**config.mk**
```make
export PLATFORM = asap7
export DESIGN_NAME = mem_stage_flat
export DESIGN_NICKNAME = d
export VERILOG_FILES = /design/src/rtl/mem_stage_pkg.sv /design/src/rtl/mem_stage_if.sv /design/src/rtl/mem_stage_mem_wb_reg.sv /design/src/rtl/mem_stage.sv /design/src/flat_wrapper.sv
export SDC_FILE = /design/constraint.sdc
export NUM_CORES = 1
export LEC_CHECK = 0
export BUFFER_PORTS_ARGS = -buffer_cell BUFx4_ASAP7_75t_R
export CAP_MARGIN = 30
export CORE_ASPECT_RATIO = 0.7
export CORE_MARGIN = 1.5
export CORE_UTILIZATION = 40
export CORNER = TC
export CTS_BUF_LIST = BUFx16f_ASAP7_75t_R
export DETAILED_ROUTE_END_ITERATION = 6
export MAX_ROUTING_LAYER = M5
export PLACE_DENSITY = 0.79
export SYNTH_ARGS = -nofsm -noshare
export SYNTH_HDL_FRONTEND = slang
export SYNTH_SLANG_ARGS = --single-unit
```
**constraint.sdc**
```tcl
# times in ps, capacitances in fF
create_clock -name clk -period 365 [get_ports clk]
set_input_delay 18.25 -clock clk [delete_from_list [all_inputs] [get_ports clk]]
set_output_delay 18.25 -clock clk [all_outputs]
set_load 0.5 [all_outputs]
```
**src/rtl/mem_stage_pkg.sv**
```systemverilog
// Shared types and helpers for the MEM stage: FSM state encoding and the
// branch-mispredict condition.
package mem_stage_pkg;

    typedef enum logic {
        IDLE     = 1'b0,
        WAIT_RSP = 1'b1
    } state_e;

    function automatic logic mispredict(input logic branch, input logic taken,
                                        input logic actual);
        return branch & (taken != actual);
    endfunction

endpackage

```
**src/rtl/mem_stage_if.sv**
```systemverilog
// Data-memory request/response bus between the MEM stage (master) and the
// data memory (slave).
interface mem_stage_if #(
    parameter int DATA_W = 32
);
    logic              dm_req_valid;
    logic              dm_req_ready;
    logic              dm_we;
    logic [DATA_W-1:0] dm_addr;
    logic [DATA_W-1:0] dm_wdata;
    logic              dm_rsp_valid;
    logic [DATA_W-1:0] dm_rdata;

    modport master (
        output dm_req_valid, dm_we, dm_addr, dm_wdata,
        input  dm_req_ready, dm_rsp_valid, dm_rdata
    );

    modport slave (
        input  dm_req_valid, dm_we, dm_addr, dm_wdata,
        output dm_req_ready, dm_rsp_valid, dm_rdata
    );
endinterface

```
**src/rtl/mem_stage_mem_wb_reg.sv**
```systemverilog
// MEM/WB pipeline register. When not capturing, a bubble is inserted:
// control bits clear while the data fields hold.
module mem_wb_reg #(
    parameter int DATA_W = 32,
    parameter int REG_W  = 5
) (
    input  logic              clk,
    input  logic              rst,
    input  logic              capture_i,
    input  logic              rdata_en_i,
    input  logic [DATA_W-1:0] alu_i,
    input  logic [DATA_W-1:0] rdata_i,
    input  logic [REG_W-1:0]  rd_i,
    input  logic              regwrite_i,
    input  logic              memtoreg_i,
    output logic [DATA_W-1:0] alu_o,
    output logic [DATA_W-1:0] readdata_o,
    output logic [REG_W-1:0]  rd_o,
    output logic              regwrite_o,
    output logic              memtoreg_o
);
    logic [DATA_W-1:0] alu_q;
    logic [DATA_W-1:0] readdata_q;
    logic [REG_W-1:0]  rd_q;
    logic              regwrite_q;
    logic              memtoreg_q;

    always_ff @(posedge clk) begin
        if (rst) begin
            alu_q      <= '0;
            readdata_q <= '0;
            rd_q       <= '0;
            regwrite_q <= 1'b0;
            memtoreg_q <= 1'b0;
        end else begin
            if (capture_i) begin
                alu_q      <= alu_i;
                rd_q       <= rd_i;
                regwrite_q <= regwrite_i;
                memtoreg_q <= memtoreg_i;
            end else begin
                regwrite_q <= 1'b0;
                memtoreg_q <= 1'b0;
            end
            if (rdata_en_i) begin
                readdata_q <= rdata_i;
            end
        end
    end

    assign alu_o      = alu_q;
    assign readdata_o = readdata_q;
    assign rd_o       = rd_q;
    assign regwrite_o = regwrite_q;
    assign memtoreg_o = memtoreg_q;
endmodule

```
**src/rtl/mem_stage.sv**
```systemverilog
// MEM stage of the 5-stage core: data-memory handshake, pipeline stall,
// access watchdog, branch redirect/flush and the MEM/WB register.
//
// state    | meaning
// IDLE     | no read outstanding; request driven whenever an access is pending
// WAIT_RSP | read accepted, waiting for dm_rsp_valid
module mem_stage
    import mem_stage_pkg::*;
#(
    parameter int DATA_W     = 32,
    parameter int REG_W      = 5,
    parameter int WAIT_LIMIT = 64
) (
    input  logic              clk,
    input  logic              rst,
    input  logic [DATA_W-1:0] pc_branch_mem,
    input  logic [DATA_W-1:0] pc_plus4_mem,
    input  logic [DATA_W-1:0] alu_mem,
    input  logic [DATA_W-1:0] writedata_mem,
    input  logic [REG_W-1:0]  rd_mem,
    input  logic              branch_mem,
    input  logic              memread_mem,
    input  logic              memwrite_mem,
    input  logic              memtoreg_mem,
    input  logic              regwrite_mem,
    input  logic              taken_mem,
    input  logic              branch_taken_mem,
    mem_stage_if.master       dm,
    output logic              stall,
    output logic              pc_src,
    output logic [DATA_W-1:0] pc_target,
    output logic              flush,
    output logic [DATA_W-1:0] readdata_wb,
    output logic [DATA_W-1:0] alu_wb,
    output logic [REG_W-1:0]  rd_wb,
    output logic              regwrite_wb,
    output logic              memtoreg_wb,
    output logic              err_timeout
);
    localparam int CNT_W = $clog2(WAIT_LIMIT);
    localparam logic [CNT_W-1:0] CNT_LAST = CNT_W'(WAIT_LIMIT - 1);

    state_e           state_q;
    logic [CNT_W-1:0] cnt_q;
    logic             err_q;

    logic acc, at_limit, req_valid, wr_done, rd_accept, rd_done;
    logic raw_stall, timeout, mispred;

    assign acc       = memread_mem | memwrite_mem;
    assign at_limit  = (cnt_q == CNT_LAST);
    // Request is withheld in the abort cycle so nothing is accepted as the access is dropped.
    assign req_valid = (state_q == IDLE) & acc & ~rst & ~at_limit;
    assign wr_done   = req_valid & memwrite_mem & dm.dm_req_ready;
    assign rd_accept = req_valid & ~memwrite_mem & dm.dm_req_ready;
    assign rd_done   = (state_q == WAIT_RSP) & dm.dm_rsp_valid;
    assign raw_stall = acc & ~(wr_done | rd_done);
    assign timeout   = raw_stall & at_limit;
    assign stall     = raw_stall & ~timeout;

    assign dm.dm_req_valid = req_valid;
    assign dm.dm_we        = memwrite_mem;
    assign dm.dm_addr      = alu_mem;
    assign dm.dm_wdata     = writedata_mem;

    assign mispred   = ~stall & mispredict(branch_mem, taken_mem, branch_taken_mem);
    assign pc_src    = mispred;
    assign flush     = mispred;
    assign pc_target = (mispred & branch_taken_mem) ? pc_branch_mem : pc_plus4_mem;

    always_ff @(posedge clk) begin
        if (rst) begin
            state_q <= IDLE;
            cnt_q   <= '0;
            err_q   <= 1'b0;
        end else begin
            cnt_q <= stall ? cnt_q + CNT_W'(1) : '0;
            if (timeout) begin
                err_q <= 1'b1;
            end
            case (state_q)
                IDLE: begin
                    if (rd_accept) begin
                        state_q <= WAIT_RSP;
                    end
                end
                WAIT_RSP: begin
                    if (rd_done | timeout | ~acc) begin
                        state_q <= IDLE;
                    end
                end
                default: state_q <= IDLE;
            endcase
        end
    end

    assign err_timeout = err_q;

    mem_wb_reg #(
        .DATA_W (DATA_W),
        .REG_W  (REG_W)
    ) u_mem_wb (
        .clk        (clk),
        .rst        (rst),
        .capture_i  (~stall & ~timeout),
        .rdata_en_i (rd_done),
        .alu_i      (alu_mem),
        .rdata_i    (dm.dm_rdata),
        .rd_i       (rd_mem),
        .regwrite_i (regwrite_mem),
        .memtoreg_i (memtoreg_mem),
        .alu_o      (alu_wb),
        .readdata_o (readdata_wb),
        .rd_o       (rd_wb),
        .regwrite_o (regwrite_wb),
        .memtoreg_o (memtoreg_wb)
    );
endmodule

```
**src/flat_wrapper.sv**
```systemverilog
// flat-port wrapper written by rule: the top's interface ports become plain ports
module mem_stage_flat import mem_stage_pkg::*;
#(
    parameter int DATA_W     = 32,
    parameter int REG_W      = 5,
    parameter int WAIT_LIMIT = 64
)
  (clk, rst, pc_branch_mem, pc_plus4_mem, alu_mem, writedata_mem, rd_mem, branch_mem, memread_mem, memwrite_mem, memtoreg_mem, regwrite_mem, taken_mem, branch_taken_mem, stall, pc_src, pc_target, flush, readdata_wb, alu_wb, rd_wb, regwrite_wb, memtoreg_wb, err_timeout, dm_dm_req_valid, dm_dm_we, dm_dm_addr, dm_dm_wdata, dm_dm_req_ready, dm_dm_rsp_valid, dm_dm_rdata);
  mem_stage_if #(.DATA_W(DATA_W)) dm_i ();
  input  logic clk;
  input  logic rst;
  input  logic [DATA_W-1:0] pc_branch_mem;
  input  logic [DATA_W-1:0] pc_plus4_mem;
  input  logic [DATA_W-1:0] alu_mem;
  input  logic [DATA_W-1:0] writedata_mem;
  input  logic [REG_W-1:0] rd_mem;
  input  logic branch_mem;
  input  logic memread_mem;
  input  logic memwrite_mem;
  input  logic memtoreg_mem;
  input  logic regwrite_mem;
  input  logic taken_mem;
  input  logic branch_taken_mem;
  output logic stall;
  output logic pc_src;
  output logic [DATA_W-1:0] pc_target;
  output logic flush;
  output logic [DATA_W-1:0] readdata_wb;
  output logic [DATA_W-1:0] alu_wb;
  output logic [REG_W-1:0] rd_wb;
  output logic regwrite_wb;
  output logic memtoreg_wb;
  output logic err_timeout;
  output wire logic [$bits(dm_i.dm_req_valid)-1:0] dm_dm_req_valid;
  output wire logic [$bits(dm_i.dm_we)-1:0] dm_dm_we;
  output wire logic [$bits(dm_i.dm_addr)-1:0] dm_dm_addr;
  output wire logic [$bits(dm_i.dm_wdata)-1:0] dm_dm_wdata;
  input wire logic [$bits(dm_i.dm_req_ready)-1:0] dm_dm_req_ready;
  input wire logic [$bits(dm_i.dm_rsp_valid)-1:0] dm_dm_rsp_valid;
  input wire logic [$bits(dm_i.dm_rdata)-1:0] dm_dm_rdata;
  assign dm_dm_req_valid = dm_i.dm_req_valid;
  assign dm_dm_we = dm_i.dm_we;
  assign dm_dm_addr = dm_i.dm_addr;
  assign dm_dm_wdata = dm_i.dm_wdata;
  assign dm_i.dm_req_ready = dm_dm_req_ready;
  assign dm_i.dm_rsp_valid = dm_dm_rsp_valid;
  assign dm_i.dm_rdata = dm_dm_rdata;
  mem_stage #(.DATA_W(DATA_W), .REG_W(REG_W), .WAIT_LIMIT(WAIT_LIMIT)) u_core (.clk(clk), .rst(rst), .pc_branch_mem(pc_branch_mem), .pc_plus4_mem(pc_plus4_mem), .alu_mem(alu_mem), .writedata_mem(writedata_mem), .rd_mem(rd_mem), .branch_mem(branch_mem), .memread_mem(memread_mem), .memwrite_mem(memwrite_mem), .memtoreg_mem(memtoreg_mem), .regwrite_mem(regwrite_mem), .taken_mem(taken_mem), .branch_taken_mem(branch_taken_mem), .dm(dm_i), .stall(stall), .pc_src(pc_src), .pc_target(pc_target), .flush(flush), .readdata_wb(readdata_wb), .alu_wb(alu_wb), .rd_wb(rd_wb), .regwrite_wb(regwrite_wb), .memtoreg_wb(memtoreg_wb), .err_timeout(err_timeout));
endmodule
```
Word level (Yosys, flattened, before mapping). Index checks and enable logic that the tools add are counted.

Add/subtract/negate cells: 1. Equal/unequal tests: 2. Multiplexer cells: 4. Bitwise logic cells: 28. Reductions and logical operators: 2.

Operator list (number): 2-to-1 mux 32 bit (1); bitwise AND 1 bit (15); NOT 1 bit (9); adder 6 x 1 -> 6 bit (second input constant) (1); equality test 6 bit (second input constant) (1); OR 1 bit (4); OR reduction 2 bit (2); 2-to-1 mux 1 bit (2); one-hot mux 1 bit (2 select lines) (1); inequality test 1 bit (1).

Register bits: 79. Bits of input ports: 176. Output and inout bits: 173.

Longest topological paths before layout.
Depth in word-level cells: 16. Depth in mapped cells: 7. Gate-level depth less buffers: 5.

Modules after synthesis. A second synthesis with hierarchy kept.

Cells, all modules: 560. Area total of the unflattened synthesis: 64.050 um^2.

Modules (own cells, without submodules): mem_wb_reg (times used 1, cells an instance 374, area an instance 45.810 um^2, sequential area each 20.704 um^2); mem_stage (times used 1, cells an instance 186, area an instance 18.240 um^2, sequential area each 2.333 um^2).

Least setup slack after synthesis. No wires, ideal clock.

Path type: register to register. From: register u_core.cnt_q[0]. To: register u_core.u_mem_wb.alu_q[21], in the netlist u_core.u_mem_wb.alu_o[21]. Setup time: 20.1 ps. Arrival: 269.4 ps. Data required time: 344.9 ps. Slack: 75.5 ps. Cell stages (with the launch flop): 8. Path buffers: 2. Period minus slack after synthesis: 289.5 ps. Cell sequence: DFFHQNx1 > OR4x2 > OR3x1 > AOI21x1 > BUFx6f > BUFx6f > OR2x2 > OA211x2.

Longest elaborated chain between the ends: 13.

Ends and longest elaborated chain: from (decl) (line mem_stage.sv:44) `logic [CNT_W-1:0] cnt_q;`; from (signal assigned) (line mem_stage.sv:77) `cnt_q <= stall ? cnt_q + CNT_W'(1) : '0;`; equality test 6 bit (*) (line mem_stage.sv:51) `assign at_limit = (cnt_q == CNT_LAST);`; NOT 1 bit (line mem_stage.sv:53) `assign req_valid = (state_q == IDLE) & acc & ~rst & ~at_limit;`; bitwise AND 1 bit (line mem_stage.sv:53); bitwise AND 1 bit (2 in a row) (line mem_stage.sv:54) `assign wr_done = req_valid & memwrite_mem & dm.dm_req_ready;`; OR 1 bit (line mem_stage.sv:57) `assign raw_stall = acc & ~(wr_done | rd_done);`; NOT 1 bit (line mem_stage.sv:57); bitwise AND 1 bit (line mem_stage.sv:57); bitwise AND 1 bit (line mem_stage.sv:58) `assign timeout = raw_stall & at_limit;`; NOT 1 bit (line mem_stage.sv:59, mem_stage.sv:105); bitwise AND 1 bit (line mem_stage.sv:59) `assign stall = raw_stall & ~timeout;`; NOT 1 bit (no line); bitwise AND 1 bit (*) (line mem_stage.sv:105) `.capture_i (~stall & ~timeout),`; to (signal assigned) (line mem_stage_mem_wb_reg.sv:37) `alu_q <= alu_i;`; to (decl) (line mem_stage_mem_wb_reg.sv:22) `logic [DATA_W-1:0] alu_q;`.

Every way passes the cells marked *; elsewhere a longest branch is shown, timed or not. A chain may end at the register's enable or synchronous reset.

Final worst setup path.
From: register u_core.cnt_q[0]. To: output port pc_target[26].

Longest elaborated chain between the ends: 15.

Ends and longest elaborated chain: equality test 6 bit (*) (line mem_stage.sv:51); NOT 1 bit (line mem_stage.sv:53); bitwise AND 1 bit (line mem_stage.sv:53); bitwise AND 1 bit (2 in a row) (line mem_stage.sv:54); OR 1 bit (line mem_stage.sv:57); NOT 1 bit (line mem_stage.sv:57); bitwise AND 1 bit (line mem_stage.sv:57); bitwise AND 1 bit (line mem_stage.sv:58); NOT 1 bit (line mem_stage.sv:59); bitwise AND 1 bit (*) (line mem_stage.sv:59); NOT 1 bit (no line) (*); bitwise AND 1 bit (*) (line mem_stage.sv:66) `assign mispred = ~stall & mispredict(branch_mem, taken_mem, branch_taken_mem);`; bitwise AND 1 bit (*) (line mem_stage.sv:69) `assign pc_target = (mispred & branch_taken_mem) ? pc_branch_mem : pc_plus4_mem;`; 2-to-1 mux 32 bit (*) (line mem_stage.sv:69); to (decl) (line flat_wrapper.sv:26) `output logic [DATA_W-1:0] pc_target;`.

Marked as above.

==> summary.md <==
| Metric | Value |
|---|---|
| Area of the die | `227 sq um` |
| Vias in the first global route | `4,907` |
| Synthesized cell area | `57.8 sq um` |
| Data arrival time of the worst path | `335 ps` |
| Required time at the endpoint of the critical path | `347 ps` |
| Number of violations reported at the end of detailed-routing iteration 0 | `144` |
| Total area of multi-input combinational cells | `23.5 sq um` |
| Placement Rows | `36` |
| Overall power of the completed layout | `764 uW` |
| Worst-case reg-to-reg path depth | `5` |
| Number of instances in the placed design | `759` |
| Power density of the placed cells | `8870 nW/um^2` |
| Setup repair after global routing missed its margin | `no` |
| Async SR Flop Fraction | `0%` |
| Final Routed Wirelength | `1830 um` |
| Actual slew at the worst max-slew pin | `139 ps` |
| Total negative slack for setup checks | `0 ps` |
| Nature of the critical path startpoint | `flop` |
| Kind of critical path | `reg -> out` |
| Final HPWL DP | `1490 um` |
| Worst min path class | `in -> reg` |
| Count of input and output buffers | `284` |
| Maximum single-stage delay on the critical path | `64 ps` |
| Synthesis-to-layout area growth | `49.2%` |
| Nets | `878` |
| Global-route wire length before repair | `2710 um` |
| Via count | `5,161` |
| Achievable frequency | `2830 MHz` |
| TritonCTS buffer count | `9` |
| Crit share post-route | `96.8%` |
| Placer congestion estimate | `0.626` |
| Pin count of the biggest net entering global routing | `73` |
| Max-slew violation total from the final report | `0` |
| Number of filler instances in the final layout | `664` |
| Residual DRC count | `0` |
| Synth Instances | `495` |
| TritonCTS clock tree | `built` |
| Time the final worst path needs with I/O delays and setup | `353 ps` |
| Clock sink count | `79` |
| All-Layer GR Usage | `12.3%` |
| Fraction of the yosys area taken by sequential cells | `39.9%` |
| Maximum fanout along the worst path | `34` |
| Post-detailed-route wirelength per cell | `2.35 um` |
| Number of violations of the max-capacitance limit | `0` |
| Final global-route overflow total | `0` |
| Number of ports placed on the die boundary | `349` |
| Setup Skew | `4.93 ps` |
| Fraction of final layout cells with drive strength greater than 1 | `61.1%` |
| Per-instance average area after synthesis | `0.117 sq um` |
| Hold depth | `3` |
| Final Hold Viols | `0` |
| Initial Utilization | `41.5%` |
| Cell breakdown of the critical path | `OR4x2 > NOR3x1 > OR3x1 > BUFx6f > AND3x1 > AO21x1 > BUFx4` |
| Standby leakage power | `0.0919 uW` |
| Most used DFF post-synth | `DFFHQNx1` |
| Syn_nets | `671` |
| Drt pass-1 iters | `4` |
| Insertion delay to the later sink of the worst-skew pair | `48 ps` |
| Antenna viol nets, final | `0` |
| Setup violators final | `0` |
| Root cell of the clock tree | `BUFx16f` |
| Result of the run | `completed` |
| Library cells used by synthesis | `23` |
| Vias per cell | `6.63` |
| Worst vdd rail ir drop | `0.00350 V` |
| Yosys warns | `1` |
| Critical Path Sink Type | `output pin` |
| Relative slew margins | `56.4%` |
| Maximum count of clock buffers along a single path | `2` |
| Clock slew at the register clock pins of the worst setup and hold paths | `11 ps` |
| Horizontal die dimension | `17.4 um` |
| Vertical extent of the die | `13.1 um` |
| H-tree depth | `3` |
| Flip-flop and latch count after synthesis | `79` |
| Slowest-stage cell, CP | `DFFHQNx1` |
| Cell Count, Final, Fillers Out | `779` |
| Area used by sequential logic in the layout | `23.0 sq um` |
| Core area | `139 sq um` |
| Slack of the worst reg-to-reg path | `44 ps` |
| Diode insertion count for antenna repair | `0` |
-- cell type report --
cell class / count / share of cell area [%]
Clock buffer: 10 / 3.72
Clock inverter: 6 / 0.829
Tap cell: 72 / 2.44
Sequential cell: 79 / 26.7
Timing Repair Buffer: 296 / 34.9
Inverter: 79 / 4.06
Multi-Input combinational cell: 237 / 27.3
-- cell families after synthesis --
family | Yosys count | synth area share (%)
AOI/OAI and AO/OA | 140 | 25.0
xor gates and xnor gates | 3 | 0.833
buffers and inverters | 179 | 19.4
DFF | 79 | 39.9
and+or+nand+nor | 94 | 14.8
-- worst max-delay path: cells and delay by family, from the launching register on --
kind | cells | cell delay, ps
flops | 1 | 64
compound gates | 1 | 17
buf+inv | 2 | 59
simple gates | 4 | 141
-- cells in the mapped netlist (2+ instances only) --
library cell | instances | area share (%)
OR2x2 | 30 | 4.5
AND2x2 | 3 | 0.45
AND4x1 | 2 | 0.35
OA21x2 | 2 | 0.35
INVx2 | 2 | 0.20
NOR2x1 | 4 | 0.61
OR2x4 | 7 | 1.4
AO21x1 | 64 | 9.7
NAND2x1 | 3 | 0.45
OR3x1 | 4 | 0.61
AND3x1 | 39 | 5.9
OAI21x1 | 2 | 0.40
INVx1 | 77 | 5.8
BUFx2 | 94 | 12
BUFx6f | 6 | 1.5
DFFHQNx1 | 79 | 40
OA211x2 | 70 | 14
XOR2x2 | 2 | 0.56
-- registers in the layout (all words and copies together) (netlist names) --
| name | cells |
|---|---|
| u_core.state_q | 1 |
| u_core.u_mem_wb.regwrite_o | 1 |
| u_core.err_timeout | 1 |
| u_core.u_mem_wb.rd_o | 5 |
| u_core.u_mem_wb.memtoreg_o | 1 |
| u_core.cnt_q | 6 |
| u_core.u_mem_wb.alu_o | 32 |
| u_core.u_mem_wb.readdata_o | 32 |
-- power by group --
part	leakage, uW	internal [uW]	total (uW)	switching [uW]
sequential	0.0176	280	285	5.03
clock	0.00569	195	311	116
combinational	0.0686	113	168	55.2
total	0.0919	588	764	176
-- path summary, 6_finish.rpt --
| kind | startpoint | end |
|---|---|---|
| worst min-delay path | rst | u_core.err_timeout$_SDFFE_PP0P_ |
| worst max register to register | u_core.cnt_q[0]$_SDFF_PP0_ | u_core.u_mem_wb.alu_o[24]$_SDFFE_PP0P_ |
| worst min register to register | u_core.cnt_q[3]$_SDFF_PP0_ | u_core.cnt_q[3]$_SDFF_PP0_ |
| worst max-delay path | u_core.cnt_q[0]$_SDFF_PP0_ | pc_target[26] |
-- through the flow --
step	hold WS (ps)	utilization [%]	cell area, sq um	worst slack (ps)
final	6.12	61.9	86.2	11.5
after floorplan	15.4	-	57.8	75.5
after global routing	7.50	61.9	86.2	0.109
after CTS	5.45	61.9	86.1	1.57
after global placement	36.5	58.9	81.9	48.2
after detailed placement	36.5	58.9	81.9	41.7
-- cells in the final DEF (no fill, tap or decap) --
master,n
AND2x2,3
CKINVDCx5p33,1
AO22x2,1
NOR2x1,4
INVx1,76
INVx5,2
OR4x2,1
AO21x1,64
OR3x1,4
XNOR2x2,1
NAND2x1,3
DFFHQNx1,79
INVx3,1
XOR2x2,2
BUFx16f,10
AOI21x1,1
OA21x2,2
OR2x2,30
AND4x1,2
BUFx3,7
OA211x2,70
NOR3x1,1
AND3x1,39
OR2x4,7
BUFx4,284
INVx2,5
OAI21x1,2
BUFx2,3
BUFx6f,2
-- per-layer routing --
metal,GRT usage [%],up-vias,routed length [um]
M7,-,-,0
M6,-,0,0
M5,4.04,0,142
M4,8.26,179,375
M3,15.8,469,697
M2,19.0,2529,614
M1,-,1984,-
-- what timing repair did --
action,CTS,global route
pin swaps,0,0
endpoints found under the hold margin,3,0
endpoints found under the setup margin,34,34
gates cloned,0,0
resized for setup,2,1
setup buffers,0,1
hold buffers,3,0
(Power assumes the default switching activity.)
